<file path="src/rtl/sm_pkg.sv">
// Shared types and constants for the sign-magnitude result stage.
package sm_pkg;

    // Word width of the upstream sign-magnitude subtractor.
    localparam int SM_N = 8;

    // Sign-magnitude word: MSB is the sign, the rest is the magnitude.
    typedef struct packed {
        logic              sign;
        logic [SM_N-2:0]   mag;
    } sm_word_t;

    // All-ones magnitude, used as the saturated value.
    localparam logic [SM_N-2:0] SM_MAG_MAX = '1;

    // Occupancy of the 2-entry skid buffer.
    typedef enum logic [1:0] {
        EMPTY = 2'd0,
        ONE   = 2'd1,
        TWO   = 2'd2
    } skid_state_t;

endpackage

</file>
<file path="src/rtl/sm_skid_buf.sv">
// Generic 2-entry valid/ready skid buffer. The output register holds the
// head word; the skid register catches one extra word while the consumer
// stalls. Both handshake outputs are decoded from the state register only.
module sm_skid_buf
    import sm_pkg::*;
#(
    parameter int W = 9
) (
    input  logic         clk,
    input  logic         srst,
    input  logic [W-1:0] up_data,
    input  logic         up_valid,
    output logic         up_ready,
    output logic [W-1:0] dn_data,
    output logic         dn_valid,
    input  logic         dn_ready
);

    skid_state_t  state_reg;
    skid_state_t  state_next;
    logic [W-1:0] out_reg;
    logic [W-1:0] skid_reg;
    logic         accept;
    logic         deliver;

    assign accept  = up_valid && up_ready;
    assign deliver = dn_valid && dn_ready;
    assign dn_data = out_reg;

    // State register.
    always_ff @(posedge clk) begin
        if (srst) begin
            state_reg <= EMPTY;
        end else begin
            state_reg <= state_next;
        end
    end

    // Next-state logic from accept/deliver events.
    always_comb begin
        state_next = state_reg;
        case (state_reg)
            EMPTY: begin
                if (accept) state_next = ONE;
            end
            ONE: begin
                if (accept && !deliver)      state_next = TWO;
                else if (!accept && deliver) state_next = EMPTY;
            end
            TWO: begin
                if (deliver) state_next = ONE;
            end
            default: state_next = EMPTY;
        endcase
    end

    // Handshake outputs depend on the state register alone.
    always_comb begin
        up_ready = (state_reg != TWO);
        dn_valid = (state_reg != EMPTY);
    end

    // Data path: load head or skid entry, shift skid to head on drain.
    always_ff @(posedge clk) begin
        if (srst) begin
            out_reg  <= '0;
            skid_reg <= '0;
        end else begin
            case (state_reg)
                EMPTY: begin
                    if (accept) out_reg <= up_data;
                end
                ONE: begin
                    if (accept && deliver) out_reg  <= up_data;
                    else if (accept)       skid_reg <= up_data;
                end
                TWO: begin
                    if (deliver) out_reg <= skid_reg;
                end
                default: begin
                    out_reg <= out_reg;
                end
            endcase
        end
    end

endmodule

</file>
<file path="src/rtl/sm_result_stage.sv">
// Registered output stage after the sign-magnitude subtractor: normalises
// negative zero, flags (and optionally saturates) carry results, buffers
// them through a 2-entry skid buffer and counts overflow events.
// Build option: define SM_SAT_EN to force the magnitude to all ones on carry;
// otherwise the wrapped magnitude is passed through and only o_ovf is set.
module sm_result_stage
    import sm_pkg::*;
#(
    parameter int N = SM_N,
    parameter int C = 8
) (
    input  logic         i_clk,
    input  logic         i_rst,
    input  logic [N-1:0] i_data,
    input  logic         i_carry,
    input  logic         i_valid,
    output logic         o_ready,
    output logic [N-1:0] o_data,
    output logic         o_ovf,
    output logic         o_valid,
    input  logic         i_ready,
    input  logic         i_clr,
    output logic [C-1:0] o_ovf_cnt
);

    localparam logic [C-1:0] CNT_MAX = '1;
    localparam logic [C-1:0] CNT_ONE = C'(1);

    logic         in_sign;
    logic [N-2:0] in_mag;
    logic [N-2:0] carry_mag;
    logic [N-1:0] norm_data;
    logic         norm_ovf;
    logic         accept;
    logic         count_evt;
    logic [C-1:0] cnt_reg;
    logic [C-1:0] cnt_next;

    assign in_sign = i_data[N-1];
    assign in_mag  = i_data[N-2:0];

`ifdef SM_SAT_EN
    // Saturation: every magnitude bit is forced high when carry is set.
    for (genvar gi = 0; gi < N - 1; gi++) begin : g_sat
        assign carry_mag[gi] = in_mag[gi] | i_carry;
    end
`else
    // Wrap: the magnitude goes through untouched; o_ovf carries the news.
    assign carry_mag = in_mag;
`endif

    // Normalisation of the incoming word before it is stored.
    always_comb begin
        norm_data = i_data;
        norm_ovf  = 1'b0;
        if (i_carry) begin
            norm_data = {in_sign, carry_mag};
            norm_ovf  = 1'b1;
        end else if (in_sign && (in_mag == '0)) begin
            norm_data = '0;
        end
    end

    sm_skid_buf #(
        .W (N + 1)
    ) u_skid (
        .clk      (i_clk),
        .srst     (i_rst),
        .up_data  ({norm_ovf, norm_data}),
        .up_valid (i_valid),
        .up_ready (o_ready),
        .dn_data  ({o_ovf, o_data}),
        .dn_valid (o_valid),
        .dn_ready (i_ready)
    );

    assign accept    = i_valid && o_ready;
    assign count_evt = accept && i_carry;

    // Counter update: clear first, then count the event of this same edge.
    always_comb begin
        cnt_next = cnt_reg;
        if (i_clr) begin
            cnt_next = count_evt ? CNT_ONE : '0;
        end else if (count_evt && (cnt_reg != CNT_MAX)) begin
            cnt_next = cnt_reg + CNT_ONE;
        end
    end

    // Overflow event counter register.
    always_ff @(posedge i_clk) begin
        if (i_rst) begin
            cnt_reg <= '0;
        end else begin
            cnt_reg <= cnt_next;
        end
    end

    assign o_ovf_cnt = cnt_reg;

endmodule

</file>
<file path="config.mk">
export PLATFORM = asap7
export DESIGN_NAME = sm_result_stage
export DESIGN_NICKNAME = d
export VERILOG_FILES = /design/src/rtl/sm_pkg.sv /design/src/rtl/sm_skid_buf.sv /design/src/rtl/sm_result_stage.sv
export SDC_FILE = /design/constraint.sdc
export NUM_CORES = 1
export LEC_CHECK = 0
export ABC_CLOCK_PERIOD_IN_PS = 420
export BUFFER_PORTS_ARGS = -buffer_cell BUFx2_ASAP7_75t_R
export CAP_MARGIN = 20
export CORE_MARGIN = 1.5
export CORE_UTILIZATION = 57
export CORNER = TC
export CTS_BUF_LIST = BUFx8_ASAP7_75t_R
export DETAILED_ROUTE_END_ITERATION = 16
export GPL_TIMING_DRIVEN = 0
export PLACE_DENSITY = 0.83
export SLEW_MARGIN = 20
export SYNTH_ARGS = -nofsm -noshare
export SYNTH_HDL_FRONTEND = slang
export SYNTH_SLANG_ARGS = --single-unit
</file>
<file path="constraint.sdc">
# times in ps, capacitances in fF
create_clock -name i_clk -period 420 [get_ports i_clk]
set_input_delay 84 -clock i_clk [delete_from_list [all_inputs] [get_ports i_clk]]
set_output_delay 84 -clock i_clk [all_outputs]
set_load 3 [all_outputs]
</file>
<file path="asap7_excerpts/config.mk">
# Some lines of asap7/config.mk
# The design's config.mk overrides what is set with ?=.
export DONT_USE_CELLS          = *x1p*_ASAP7* *xp*_ASAP7*
export DONT_USE_CELLS          += SDF* ICG*
export MIN_ROUTING_LAYER       ?= M2
export MIN_CLK_ROUTING_LAYER   ?= M4
export MAX_ROUTING_LAYER       ?= M7
</file>
<file path="asap7_excerpts/tech.lef">
# Some lines of asap7/lef/asap7_tech_1x_201209.lef
LAYER M1
  TYPE ROUTING ;
  DIRECTION VERTICAL ;
  PITCH 0.036 ;
  WIDTH 0.018 ;
END M1
LAYER M2
  TYPE ROUTING ;
  DIRECTION HORIZONTAL ;
  WIDTH 0.018 ;
  PITCH 0.045 0.036 ;
END M2
LAYER M3
  TYPE ROUTING ;
  DIRECTION VERTICAL ;
  PITCH 0.036 ;
  WIDTH 0.018 ;
END M3
LAYER M4
  TYPE ROUTING ;
  DIRECTION HORIZONTAL ;
  PITCH 0.048 ;
  WIDTH 0.024 ;
END M4
LAYER M5
  TYPE ROUTING ;
  DIRECTION VERTICAL ;
  PITCH 0.048 ;
  WIDTH 0.024 ;
END M5
LAYER M6
  TYPE ROUTING ;
  DIRECTION HORIZONTAL ;
  PITCH 0.064 ;
  WIDTH 0.032 ;
END M6
LAYER M7
  TYPE ROUTING ;
  DIRECTION VERTICAL ;
  PITCH 0.064 ;
  WIDTH 0.032 ;
  TYPE ROUTING ;
  DIRECTION VERTICAL ;
END M7
# Some lines of asap7/lef/asap7sc7p5t_28_R_1x_220121a.lef
SITE asap7sc7p5t
  CLASS CORE ;
  SIZE 0.054 BY 0.270 ;
END asap7sc7p5t
</file>
<file path="asap7_excerpts/setRC.tcl">
# Some lines of asap7/setRC.tcl
# Resistance in kohm and capacitance in fF, per um of wire. Final timing uses extracted values instead.
set_layer_rc -layer M2 -resistance 4.62311E-02 -capacitance 1.84542E-01
set_layer_rc -layer M3 -resistance 3.63251E-02 -capacitance 1.53955E-01
set_layer_rc -layer M4 -resistance 2.03083E-02 -capacitance 1.89434E-01
set_layer_rc -layer M5 -resistance 1.93005E-02 -capacitance 1.71593E-01
set_layer_rc -layer M6 -resistance 1.18619E-02 -capacitance 1.76146E-01
set_layer_rc -layer M7 -resistance 1.25311E-02 -capacitance 1.47030E-01
set_wire_rc -signal -resistance 3.23151E-02 -capacitance 1.73323E-01
set_wire_rc -clock -resistance 5.13971E-02 -capacitance 1.44549E-01
</file>
<file path="asap7_excerpts/cells.lib">
/* An excerpt, not the whole library; the values are those that the flow read. It holds, for a
   selection of cell families, the type with the most total area after synthesis of the first run.
   It also covers part of the worst setup path after layout of the first run. Delay tables are given
   for some arcs of that path, cut to the rows and columns near its slews and loads. Further tables
   are examples, with their first few index points only. All files have the units and conditions of
   the first. Everything else is left out. */
/* asap7/lib/NLDM/asap7sc7p5t_INVBUF_RVT_TT_nldm_220122.lib.gz */
library (asap7sc7p5t_INVBUF_RVT_TT_nldm_211120) {
  delay_model : table_lookup;
  capacitive_load_unit (1,ff);
  leakage_power_unit : "1pW";
  time_unit : "1ps";
  voltage_unit : "1V";
  input_threshold_pct_fall : 50;
  input_threshold_pct_rise : 50;
  nom_temperature : 25;
  nom_voltage : 0.7;
  output_threshold_pct_fall : 50;
  output_threshold_pct_rise : 50;
  slew_lower_threshold_pct_fall : 10;
  slew_lower_threshold_pct_rise : 10;
  slew_upper_threshold_pct_fall : 90;
  slew_upper_threshold_pct_rise : 90;
  operating_conditions (PVT_0P7V_25C) {
    process : 1;
    temperature : 25;
    voltage : 0.7;
  }
  lu_table_template (delay_template_7x7_x1) {
    variable_1 : input_net_transition;
    variable_2 : total_output_net_capacitance;
  }
  cell (BUFx2_ASAP7_75t_R) {
    area : 0.0729;
    pin (Y) {
      direction : output;
      function : "A";
      timing () {
        related_pin : "A";
        timing_sense : positive_unate;
        timing_type : combinational;
        cell_rise (delay_template_7x7_x1) {
          index_1 ("20, 40, 80");
          index_2 ("2.88, 5.76, 11.52");
          values ( \
            "25.515, 31.5351, 43.0399", \
            "31.04, 37.1229, 48.6769", \
            "38.488, 44.615, 56.2311" \
          );
        }
      }
    }
    pin (A) {
      direction : input;
      capacitance : 0.534279;
    }
  }
  cell (INVx1_ASAP7_75t_R) {
    area : 0.04374;
    leakage_power () {
      value : 51.1588;
    }
    pin (Y) {
      direction : output;
      function : "!A";
      timing () {
        related_pin : "A";
        timing_sense : negative_unate;
        timing_type : combinational;
        cell_fall (delay_template_7x7_x1) {
          index_1 ("40, 80");
          index_2 ("0.72, 1.44, 2.88, 5.76");
          values ( \
            "13.269, 17.8226, 24.5832, 35.049", \
            "17.3575, 23.7179, 33.1966, 47.1425" \
          );
        }
      }
    }
    pin (A) {
      direction : input;
      capacitance : 0.619928;
    }
  }
}
/* asap7/lib/NLDM/asap7sc7p5t_OA_RVT_TT_nldm_211120.lib.gz */
library (asap7sc7p5t_OA_RVT_TT_nldm_211120) {
  cell (OA211x2_ASAP7_75t_R) {
    area : 0.11664;
    leakage_power () {
      value : 158.446;
    }
    pin (Y) {
      direction : output;
      function : "(A1 * B * C) + (A2 * B * C)";
    }
    pin (A1) {
      direction : input;
      capacitance : 0.488092;
    }
    pin (A2) {
      direction : input;
      capacitance : 0.516908;
    }
    pin (B) {
      direction : input;
      capacitance : 0.393812;
    }
    pin (C) {
      direction : input;
      capacitance : 0.404454;
    }
  }
}
/* asap7/lib/NLDM/asap7sc7p5t_SEQ_RVT_TT_nldm_220123.lib */
library (asap7sc7p5t_SEQ_RVT_TT_nldm_220123) {
  lu_table_template (delay_template_7x7) {
    variable_1 : input_net_transition;
    variable_2 : total_output_net_capacitance;
  }
  power_lut_template (passive_power_template_7x1) {
    variable_1 : input_transition_time;
  }
  cell (DFFHQNx1_ASAP7_75t_R) {
    area : 0.2916;
    leakage_power () {
      value : 229.737;
    }
    pin (QN) {
      direction : output;
      function : "IQN";
      timing () {
        related_pin : "CLK";
        timing_sense : non_unate;
        timing_type : rising_edge;
        cell_rise (delay_template_7x7) {
          index_1 ("5, 10, 20");
          index_2 ("2.88, 5.76");
          values ( \
            "59.6949, 73.0025", \
            "61.4278, 74.7336", \
            "64.6866, 77.9935" \
          );
        }
      }
    }
    pin (CLK) {
      direction : input;
      capacitance : 0.474736;
      internal_power () {
        when : "(!D * !QN)";
        fall_power (passive_power_template_7x1) {
          index_1 ("5, 10, 20");
          values ( \
            "0.573837, 0.570405, 0.564506" \
          );
        }
      }
    }
    pin (D) {
      direction : input;
      capacitance : 0.558822;
    }
    ff (IQN,IQNN) {
      clocked_on : "CLK";
      next_state : "!D";
    }
  }
}
/* asap7/lib/NLDM/asap7sc7p5t_SIMPLE_RVT_TT_nldm_211120.lib.gz */
library (asap7sc7p5t_SIMPLE_RVT_TT_nldm_211120) {
  lu_table_template (delay_template_7x7_x1) {
    variable_1 : input_net_transition;
    variable_2 : total_output_net_capacitance;
  }
  cell (NAND2x1_ASAP7_75t_R) {
    area : 0.08748;
    pin (Y) {
      direction : output;
      function : "(!A) + (!B)";
      timing () {
        related_pin : "A";
        timing_sense : negative_unate;
        timing_type : combinational;
        cell_rise (delay_template_7x7_x1) {
          index_1 ("20, 40, 80");
          index_2 ("1.44, 2.88");
          values ( \
            "18.7545, 24.5881", \
            "25.3203, 32.1452", \
            "34.8475, 43.9521" \
          );
        }
      }
    }
    pin (A) {
      direction : input;
      capacitance : 0.990183;
    }
    pin (B) {
      direction : input;
      capacitance : 0.990331;
    }
  }
}
</file>
## Cells and area after synthesis of the first run, for the excerpt's cell types

Cells by type:

| cell | count | total area (um2) |
|---|---|---|
| DFFHQNx1 | 28 | 8.165 |
| OA211x2 | 19 | 2.216 |
| INVx1 | 31 | 1.356 |
| NAND2x1 | 14 | 1.225 |
| BUFx2 | 5 | 0.364 |
| types not in the excerpt (17) | 79 | 7.946 |
| total | 176 | 21.272 |

## Slew, load and delay along the final worst setup path of the first run

With extracted wires. A load is pins plus wire; the timer also models wire resistance, so a delay can differ from the table's value at that load.

- Kind: reg2out
- Clock arrival at the launching flip-flop: 46.6 ps

Arc by arc:

| cell | pins | edge in and out | input wire delay (ps) | input transition (ps) | output load (fF) | arc delay (ps) |
|---|---|---|---|---|---|---|
| DFFHQNx1 | CLK to QN | rise to rise | 0.0 | 18.4 | 4.54 | 71.6 |
| INVx1 | A to Y | rise to fall | 0.3 | 52.7 | 2.78 | 26.7 |
| NAND2x1 | A to Y | fall to rise | 0.1 | 30.8 | 1.92 | 24.4 |
| BUFx2 | A to Y | rise to rise | 0.2 | 27.5 | 8.02 | 37.9 |
| BUFx2 | A to Y | rise to rise | 0.6 | 40.4 | 3.14 | 31.5 |

- Data arrival time: 240.3 ps
- Data required time: 336.0 ps
- Slack: 95.7 ps

==> flow_summary.toml, run 1 <==
[run_status]
status = "finished clean"

[final_layout]
area_growth_pct = 19.8
layout.nets = 227
n_antenna_cell = 0
drive_above_1_share_pct = 40.1

[worst_setup_path]
path_delay_family = "buffers and inverters"
crit_fanout = 10
arrival_ps = 240
required_ps = 336
setup.worst_path.end_class = "output pin"
startpoint_type = "flip-flop"
path_class = "flip-flop to output pin"
critPathMaxStageDelay_ps = 72
crit_top_cell = "BUFx2"
path_cells = "INVx1 -> NAND2x1 -> BUFx2 -> BUFx2"
crit_slowest_cell = "DFFHQNx1"
path_buf_inv = 3

[synth]
syn_inst = 176
yosysTopAreaCellShare_pct = 38.4
ys_async_sr_fraction_pct = 0
synthTopCellsByArea = "DFFHQNx1 (38%), OA211x2 (10%), INVx1 (6.4%)"
synth_nets = 190
ys_warn_count = 1
synth.yosys.seq_area_share_pct = 38.4
syn-cell-area_sq_um = 21.3
synth_ff_type = "DFFHQNx1"
ys_ff_latch = 28
synth_top_area_cell = "DFFHQNx1"
synth.distinct_cells = 22
syn_avg_cell_area_sq_um = 0.121

[placed_design]
io_buffers = 32
gp_congestion = 0.499
post-place-ws_ps = 144
dp_hpwl_microns = 318

[floorplanning]
die_area_sq_um = 83.0
start_util_pct = 59.2
core_area_sq_um = 35.9
ioPinCount = 33
rows = 22
dieWidth_microns = 9.11
fp.dieH_microns = 9.11

[clock_network]
htree_num_levels = 1
clockBufferDepth = 2
clkLatencyLatePin_ps = 47
holdBufCountCts = 0
clkSlewWorstSetupHoldPaths_ps = 18
cts_sinks = 28
cts_setup_buffers = 0
cts_buffers = 3
cts-resized-gates = 0
cts_root_buf = "BUFx8"
cts_tree = "built"

[detailed_routing]
drt-total-wl_microns = 401
drc_errors = 0
dr.pass1.iters = 2
wl_m3_microns = 187
viasPerCell = 6.41
wl_m2_microns = 151
final_antenna_net_count = 0
m4_length_microns = 47
drt_iter0_drc = 23
drt-wirelength-per-cell_microns = 1.57
vias = 1641

[timing]
fin_crit_sh_pct = 77.2
tns_ps = 0
rsz0062_at_grt = "no"
setup_viol = 0
maxSlewViolCount = 0
layout_setup_ws_ps = 95.7
hold_viol = 0
max_freq_mhz = 3080
period_needed_ps = 324
whs_ps = 53.1
skew_ps = 1.96
slew_headroom_pct = 83.5
tightest_slew_ps = 52.7

[grt]
grt_usage_pct = 6.03
grt_pass1_vias = 1527
grt-ovfl-total = 0
grt_max_degree = 17
grt_pass1_wl_microns = 644

[job]
cap_violations = 0

[pwr]
p_leak_nw = 22.6
peakVddDrop_mv = 2.81
p_per_area_mw_per_mm2 = 6630

[worst_hold_path]
min-delay-path-class = "input pin to flip-flop"
## kinds of logic (layout without fill, tap and decap cells)
group | after synthesis | after routing | share of synthesized area (%)
buffers and inverters | 41 | 77 | 11.1
DFF | 28 | 28 | 38.4
and+or+nand+nor | 54 | 54 | 23.2
AOI/OAI and AO/OA | 53 | 53 | 27.3
## final cells by class
cell class                      count  area (sq um)
Sequential cell                    28          8.16
Fill cell                         203          10.4
Clock buffer                        3         0.525
Inverter                           31          1.36
Timing Repair Buffer               32          2.33
Buffer                             10          1.01
Multi-Input combinational cell    107          10.7
Tap cell                           44          1.28
Clock inverter                      1        0.0729
## metal layers
layer  GRT usage [%]  share of wire (%)  up-vias
M1                 -                  -      670
M2              13.4                 38      838
M3              11.8                 47      111
M4              2.14                 12       22
M5              2.01                3.7        0
M6                 0                  0        0
M7                 0                  0        -
## Yosys cell counts, types with 3 or more instances
| master | count |
|---|---|
| INVx1 | 31 |
| DFFHQNx1 | 28 |
| OA211x2 | 19 |
| AO21x1 | 14 |
| NAND2x1 | 14 |
| NOR2x1 | 13 |
| OA21x2 | 12 |
| AND3x1 | 8 |
| OR4x1 | 7 |
| BUFx2 | 5 |
| AND2x2 | 3 |
| BUFx6f | 3 |
| OAI21x1 | 3 |
| OR3x1 | 3 |
| OR5x1 | 3 |
## placed cells by master, fill, tap and decap left out
cell type,count
NAND2x1,14
OR3x1,3
AND2x2,3
AND5x1,1
AOI211x1,2
DFFHQNx1,28
AO31x2,1
AND3x1,8
OA211x2,19
OR2x2,2
INVx1,31
BUFx8,3
BUFx6f,3
BUFx3,1
OR4x1,7
AO21x1,14
BUFx4f,1
OR5x1,3
NOR2x1,13
BUFx2,37
AO21x2,2
INVx3,1
OA21x2,12
OAI21x1,3
## stage by stage
stage	cell area, sq um	utilization [%]	total power [mW]	cells
2_1_floorplan	21.3	-	0.113	176
3_3_place_gp	24.9	69.3	0.121	252
3_5_place_dp	24.9	69.3	0.122	252
4_1_cts	25.5	70.9	0.170	256
5_1_grt	25.5	70.9	0.173	256
6_report	25.5	70.9	0.169	256
## path summary, 6_finish.rpt
kind              cells past startpoint  slack (ps)                        startpoint                          endpoint
setup / recovery                      4          96  u_skid.state_reg[1]$_SDFFE_PP0P_                           o_ready
hold / removal                        2          53                             i_rst  u_skid.state_reg[0]$_SDFFE_PP0P_
setup reg to reg                      6         183  u_skid.state_reg[1]$_SDFFE_PP0P_   u_skid.skid_reg[2]$_SDFFE_PP0P_
hold reg to reg                       2          70   u_skid.skid_reg[7]$_SDFFE_PP0P_   u_skid.skid_reg[7]$_SDFFE_PP0P_
## worst register-to-register path, stage delays in order, from the launching register on
cell and delay, ps:
DFFHQNx1 72, NAND2x1 22, OR3x1 32, BUFx3 29, BUFx4f 31, NAND2x1 13
OA211x2 27
## report_power, final
| group | internal [mW] | switching [mW] |
|---|---|---|
| Clock | 0.0255 | 0.0246 |
| Sequential | 0.0838 | 0.00249 |
| Combinational | 0.0160 | 0.0166 |
No activity file was read; power rests on OpenSTA's default activity.
==> run 2, diff against run 1 <==
--- a/config.mk
+++ b/config.mk
@@ -5,16 +5,17 @@
 export SDC_FILE = /design/constraint.sdc
 export NUM_CORES = 1
 export LEC_CHECK = 0
-export ABC_CLOCK_PERIOD_IN_PS = 420
+export ABC_AREA = 1
+export ABC_CLOCK_PERIOD_IN_PS = 270
 export BUFFER_PORTS_ARGS = -buffer_cell BUFx2_ASAP7_75t_R
 export CAP_MARGIN = 20
 export CORE_MARGIN = 1.5
-export CORE_UTILIZATION = 57
+export CORE_UTILIZATION = 52
 export CORNER = TC
 export CTS_BUF_LIST = BUFx8_ASAP7_75t_R
 export DETAILED_ROUTE_END_ITERATION = 16
 export GPL_TIMING_DRIVEN = 0
-export PLACE_DENSITY = 0.83
+export PLACE_DENSITY = 0.8
 export SLEW_MARGIN = 20
 export SYNTH_ARGS = -nofsm -noshare
 export SYNTH_HDL_FRONTEND = slang
==> constraint.sdc (replaced) <==
# times in ps, capacitances in fF
create_clock -name i_clk -period 270 [get_ports i_clk]
set_input_delay 54 -clock i_clk [delete_from_list [all_inputs] [get_ports i_clk]]
set_output_delay 54 -clock i_clk [all_outputs]
set_load 3 [all_outputs]
==> flow_summary.toml, run 2 <==
[final_layout]
layout.nets = 243
final_common_cell = "INVx1"
utilization_pct = 67.3
fillers = 240
stdcell_area_sq_um = 27.3
drive_above_1_share_pct = 35.5
area_growth_pct = 21.8
n_antenna_cell = 0
final_cell_mix = "INVx1 (34), BUFx2 (32), DFFHQNx1 (27)"

[detailed_routing]
dr.pass1.iters = 3
final_antenna_net_count = 0
drt-wirelength-per-cell_microns = 1.43
vias = 1601
drc_errors = 0
drt-total-wl_microns = 392
drt_iter0_drc = 37
viasPerCell = 5.84

[placed_design]
placed_area_sq_um = 26.0
io_buffers = 31
dp_hpwl_microns = 310
gp_congestion = 0.485

[clock_network]
htree_num_levels = 1
cts_buffers = 3
clockBufferDepth = 2
cts_sinks = 28
cts_root_buf = "BUFx8"
cts_tree = "built"
clkSlewWorstSetupHoldPaths_ps = 19
holdBufCountCts = 0
clkLatencyLatePin_ps = 46

[job]
cap_violations = 0

[worst_setup_path]
r2r_start = "u_skid.state_reg[0]$_SDFFE_PP0P_"
crit_fanout = 10
crit_slowest_cell = "DFFHQNx2"
setup.worst_path.end_class = "output pin"
arrival_ps = 209
path_cells = "INVx3 -> NAND2x2 -> BUFx6f -> BUFx4f -> BUFx3"
crit_start = "u_skid.state_reg[1]$_SDFFE_PP0P_"
reg2reg_depth = 9
startpoint_type = "flip-flop"
path_class = "flip-flop to output pin"
required_ps = 216
r2r_end = "u_skid.skid_reg[4]$_SDFFE_PP0P_"
critPathMaxStageDelay_ps = 66
ff2ff_setup_slack_ps = 14

[synth]
synth_ff_type = "DFFHQNx1"
synth.yosys.seq_area_share_pct = 36.4
yosysTopAreaCellShare_pct = 36.4
synthTopCellsByCount = "INVx1 (35), DFFHQNx1 (28), AOI21x1 (24), AO21x1 (19), OA21x2 (19)"
syn_inst = 188
ys_async_sr_fraction_pct = 0
syn_avg_cell_area_sq_um = 0.119
synth.distinct_cells = 24
syn-cell-area_sq_um = 22.4
ys_warn_count = 1
synth_top_area_cell = "DFFHQNx1"
synth_nets = 202
synthTopCellsByArea = "DFFHQNx1 (36%), AOI21x1 (12%), OA21x2 (8.6%)"
ys_ff_latch = 28
synth.most_common_cell = "INVx1"

[floorplanning]
core_area_sq_um = 40.6
start_util_pct = 55.3
dieWidth_microns = 9.57
ioPinCount = 33
fp.dieH_microns = 9.57
die_area_sq_um = 91.5
rows = 23

[grt]
grt_max_degree = 16
grt-ovfl-total = 0
grt_usage_pct = 5.56
grt_pass1_wl_microns = 654
grt_pass1_vias = 1528

[pwr]
p_total_uw = 282
p_per_area_mw_per_mm2 = 10300
p_leak_nw = 24.1
peakVddDrop_mv = 4.59

[timing]
max_freq_mhz = 3810
fin_crit_sh_pct = 97.3
hold_viol = 0
tightest_slew_ps = 89.0
period_needed_ps = 263
setup_viol = 0
whs_ps = 30.7
maxSlewViolCount = 0
skew_ps = 2.17
slew_headroom_pct = 72.2
rsz0062_at_grt = "no"
tns_ps = 0

[worst_hold_path]
min-delay-path-class = "input pin to flip-flop"
hold_depth = 3
hp-start = "i_data[1]"
whs_endpoint = "u_skid.skid_reg[1]$_SDFFE_PP0P_"

[run_status]
status = "finished clean"
==> run 2: metrics by stage <==
stage | setup WS [ps] | instances
2_1_floorplan | 27.6 | 188
3_3_place_gp | -5.30 | 265
3_5_place_dp | -5.65 | 265
4_1_cts | 2.68 | 271
5_1_grt | 0.454 | 274
6_report | 7.29 | 274
==> run 2: where the power goes <==
part / internal [mW] / switching [mW]
Clock: 0.0504 / 0.0371
Sequential: 0.132 / 0.00333
Combinational: 0.0266 / 0.0325
==> run 2: metal layers <==
layer	routed length (microns)	part of all wire [%]	vias up	track usage [%]
M1	-	-	675	-
M7	0	0	-	0
M2	154	39	836	12.3
M4	31	7.9	25	1.96
M5	24	6.1	0	2.41
M3	182	46	65	10.5
M6	0	0	0	0
==> run 2: area by class of cell <==
type / instances / area (sq um) / share of cell area, %
Buffer: 7 / 0.787 / 2.88
Clock buffer: 4 / 0.700 / 2.56
Inverter: 39 / 1.84 / 6.73
Multi-Input combinational cell: 114 / 11.8 / 43.0
Sequential cell: 28 / 8.18 / 30.0
Tap cell: 46 / 1.34 / 4.91
Timing Repair Buffer: 36 / 2.71 / 9.93
==> run 2: logic make-up (layout without fill, tap and decap cells) <==
kind of cell	Yosys count	count (layout)	share of synthesized area [%]
compound gates	72	72	33.7
buf+inv	46	86	11.4
simple gates	39	39	16.2
flops	28	28	36.4
xor+xnor	3	3	2.21
==> run 2: worst max path at each step <==
stage                                     end  slack [ps]  cells after the start
3_3_place_gp                          o_ready          -5                      5
2_1_floorplan  u_skid.dn_data[1]$_SDFFE_PP0P_          28                      6
3_5_place_dp                          o_ready          -6                      5
5_1_grt                               o_ready         0.5                      5
4_1_cts                               o_ready           3                      5
6_report                              o_ready           7                      5
==> run 2: worst max-delay path: cells and delay by family, from the launching register on <==
kind	cells	cell delay [ps]
buffers and inverters	4	81
DFF	1	66
and+or+nand+nor	1	13
==> run 2: repair_timing <==
item | 4_1_cts | 5_1_grt
cloned | 0 | 0
setup endpoints to repair | 1 | 1
gates resized for setup | 4 | 2
pin swaps | 0 | 0
setup buffers | 2 | 3
==> run 3, diff against run 2 <==
--- a/config.mk
+++ b/config.mk
@@ -9,7 +9,7 @@
 export ABC_CLOCK_PERIOD_IN_PS = 270
 export BUFFER_PORTS_ARGS = -buffer_cell BUFx2_ASAP7_75t_R
 export CAP_MARGIN = 20
-export CORE_MARGIN = 1.5
+export CORE_MARGIN = 1
 export CORE_UTILIZATION = 52
 export CORNER = TC
 export CTS_BUF_LIST = BUFx8_ASAP7_75t_R
==> flow_summary.toml, run 3 (synthesized netlist as in run 2, its figures left out) <==
[clock_network]
cts_buffers = 3
clkLatencyLatePin_ps = 47
clockBufferDepth = 2
cts_sinks = 28
clkSlewWorstSetupHoldPaths_ps = 19
htree_num_levels = 1
cts_root_buf = "BUFx8"
cts_tree = "built"

[floorplanning]
die_area_sq_um = 73.4
dieWidth_microns = 8.57
ioPinCount = 33
core_area_sq_um = 42.3
rows = 24
fp.dieH_microns = 8.57
start_util_pct = 53.0

[worst_setup_path]
ff2ff_setup_slack_ps = 28
reg2reg_depth = 7
required_ps = 216
arrival_ps = 191
crit_start = "u_skid.state_reg[1]$_SDFFE_PP0P_"
path_cells = "INVx3 -> NAND2x2 -> BUFx6f -> BUFx4f"
r2r_end = "u_skid.dn_data[7]$_SDFFE_PP0P_"
path_delay_family = "flip-flops"
startpoint_type = "flip-flop"
path_buf_inv = 3
critPathMaxStageDelay_ps = 68
path_class = "flip-flop to output pin"
setup.worst_path.end_class = "output pin"
crit_slowest_cell = "DFFHQNx2"
crit_fanout = 11
r2r_start = "u_skid.state_reg[1]$_SDFFE_PP0P_"

[final_layout]
final_cell_mix = "INVx1 (34), BUFx2 (32), DFFHQNx1 (27)"
n_antenna_cell = 0
regArea_sq_um = 8.18
drive_above_1_share_pct = 34.4
area_growth_pct = 20.0
stdcell_area_sq_um = 26.9
fin_cells = 272
layout.nets = 239
fillers = 241
multiInputGateArea_sq_um = 11.8
final_common_cell = "INVx1"

[grt]
grt_pass1_vias = 1506
grt-ovfl-total = 0
grt_pass1_wl_microns = 581
grt_max_degree = 17
grt_usage_pct = 5.86

[detailed_routing]
drt-wirelength-per-cell_microns = 1.22
wl_m2_microns = 139
drt-total-wl_microns = 331
vias = 1541
viasPerCell = 5.67
final_antenna_net_count = 0
m4_length_microns = 22
dr.pass1.iters = 2
wl_m3_microns = 155
drt_iter0_drc = 9
drc_errors = 0

[job]
cap_violations = 0

[placed_design]
dp_cells = 267
post-place-ws_ps = -6.33
dp_hpwl_microns = 276
placed_area_sq_um = 26.1
gp_congestion = 0.491
io_buffers = 31

[pwr]
p_per_area_mw_per_mm2 = 10000
p_total_uw = 270
p_leak_nw = 23.2
peakVddDrop_mv = 3.90

[timing]
tightest_slew_ps = 87.3
maxSlewViolCount = 0
fin_crit_sh_pct = 90.9
period_needed_ps = 245
whs_ps = 29.4
layout_setup_ws_ps = 24.5
setup_viol = 0
max_freq_mhz = 4070
hold_viol = 0
slew_headroom_pct = 72.7
rsz0062_at_grt = "no"
skew_ps = 2.26

[worst_hold_path]
hold_depth = 3
whs_endpoint = "u_skid.skid_reg[3]$_SDFFE_PP0P_"
min-delay-path-class = "input pin to flip-flop"
hp-start = "i_data[3]"

[run_status]
status = "finished clean"
-- run 3: changes by cell type in the layout (fill, tap and decap cells not counted), sizes merged --
cell and delta:
BUF -5, INV +1
-- run 3: per-stage QoR --
step / TNS, ps / utilization, %
final: 0 / 63.6
after global routing: 0 / 63.6
after CTS: 0 / 63.7
after detailed placement: -6.33 / 61.6
after global placement: -7.23 / 61.6
after floorplan: 0 / -
-- run 3: what timing repair did --
action | 4_1_cts | 5_1_grt
setup buffers | 2 | 0
gates resized for setup | 4 | 3
hold buffers | 0 | 0
setup endpoints to repair | 1 | 1
-- run 3: worst max-delay path by stage --
stage                                      to  slack (ps)  depth (start not counted)
2_1_floorplan  u_skid.dn_data[1]$_SDFFE_PP0P_          28                          6
3_3_place_gp                          o_ready          -7                          5
3_5_place_dp                          o_ready          -6                          5
4_1_cts                               o_ready        0.08                          5
5_1_grt             o_ovf_cnt[0]$_SDFFE_PP0P_          18                          6
6_report                              o_ready          25                          4
-- run 3: per-layer routing --
metal / up-vias / GRT usage [%] / share of wire (%)
M5: 0 / 2.18 / 4.5
M7: - / 0 / 0
M3: 60 / 11.8 / 47
M2: 794 / 12.2 / 42
M1: 668 / - / -
M4: 19 / 2.25 / 6.6
M6: 0 / 0 / 0
-- run 3: area by class of cell --
type,instances,share of cell area [%]
flip-flops and latches,28,30.4
repair buffers,33,9.21
well taps,48,5.20
inverters,39,6.83
multi-input cells,114,43.7
plain buffers,6,2.49
clock buffers,3,1.95
clock inverters,1,0.271
-- run 3: worst min-delay path: stages --
cell	delay (ps)
BUFx2	16
INVx1	10
AOI21x1	10
-- run 3: power breakdown --
| group | switching, mW | total (mW) | internal (mW) |
|---|---|---|---|
| registers | 0.00329 | 0.135 | 0.131 |
| logic | 0.0316 | 0.0573 | 0.0257 |
| clock network | 0.0386 | 0.0783 | 0.0396 |
| total | 0.0735 | 0.270 | 0.197 |
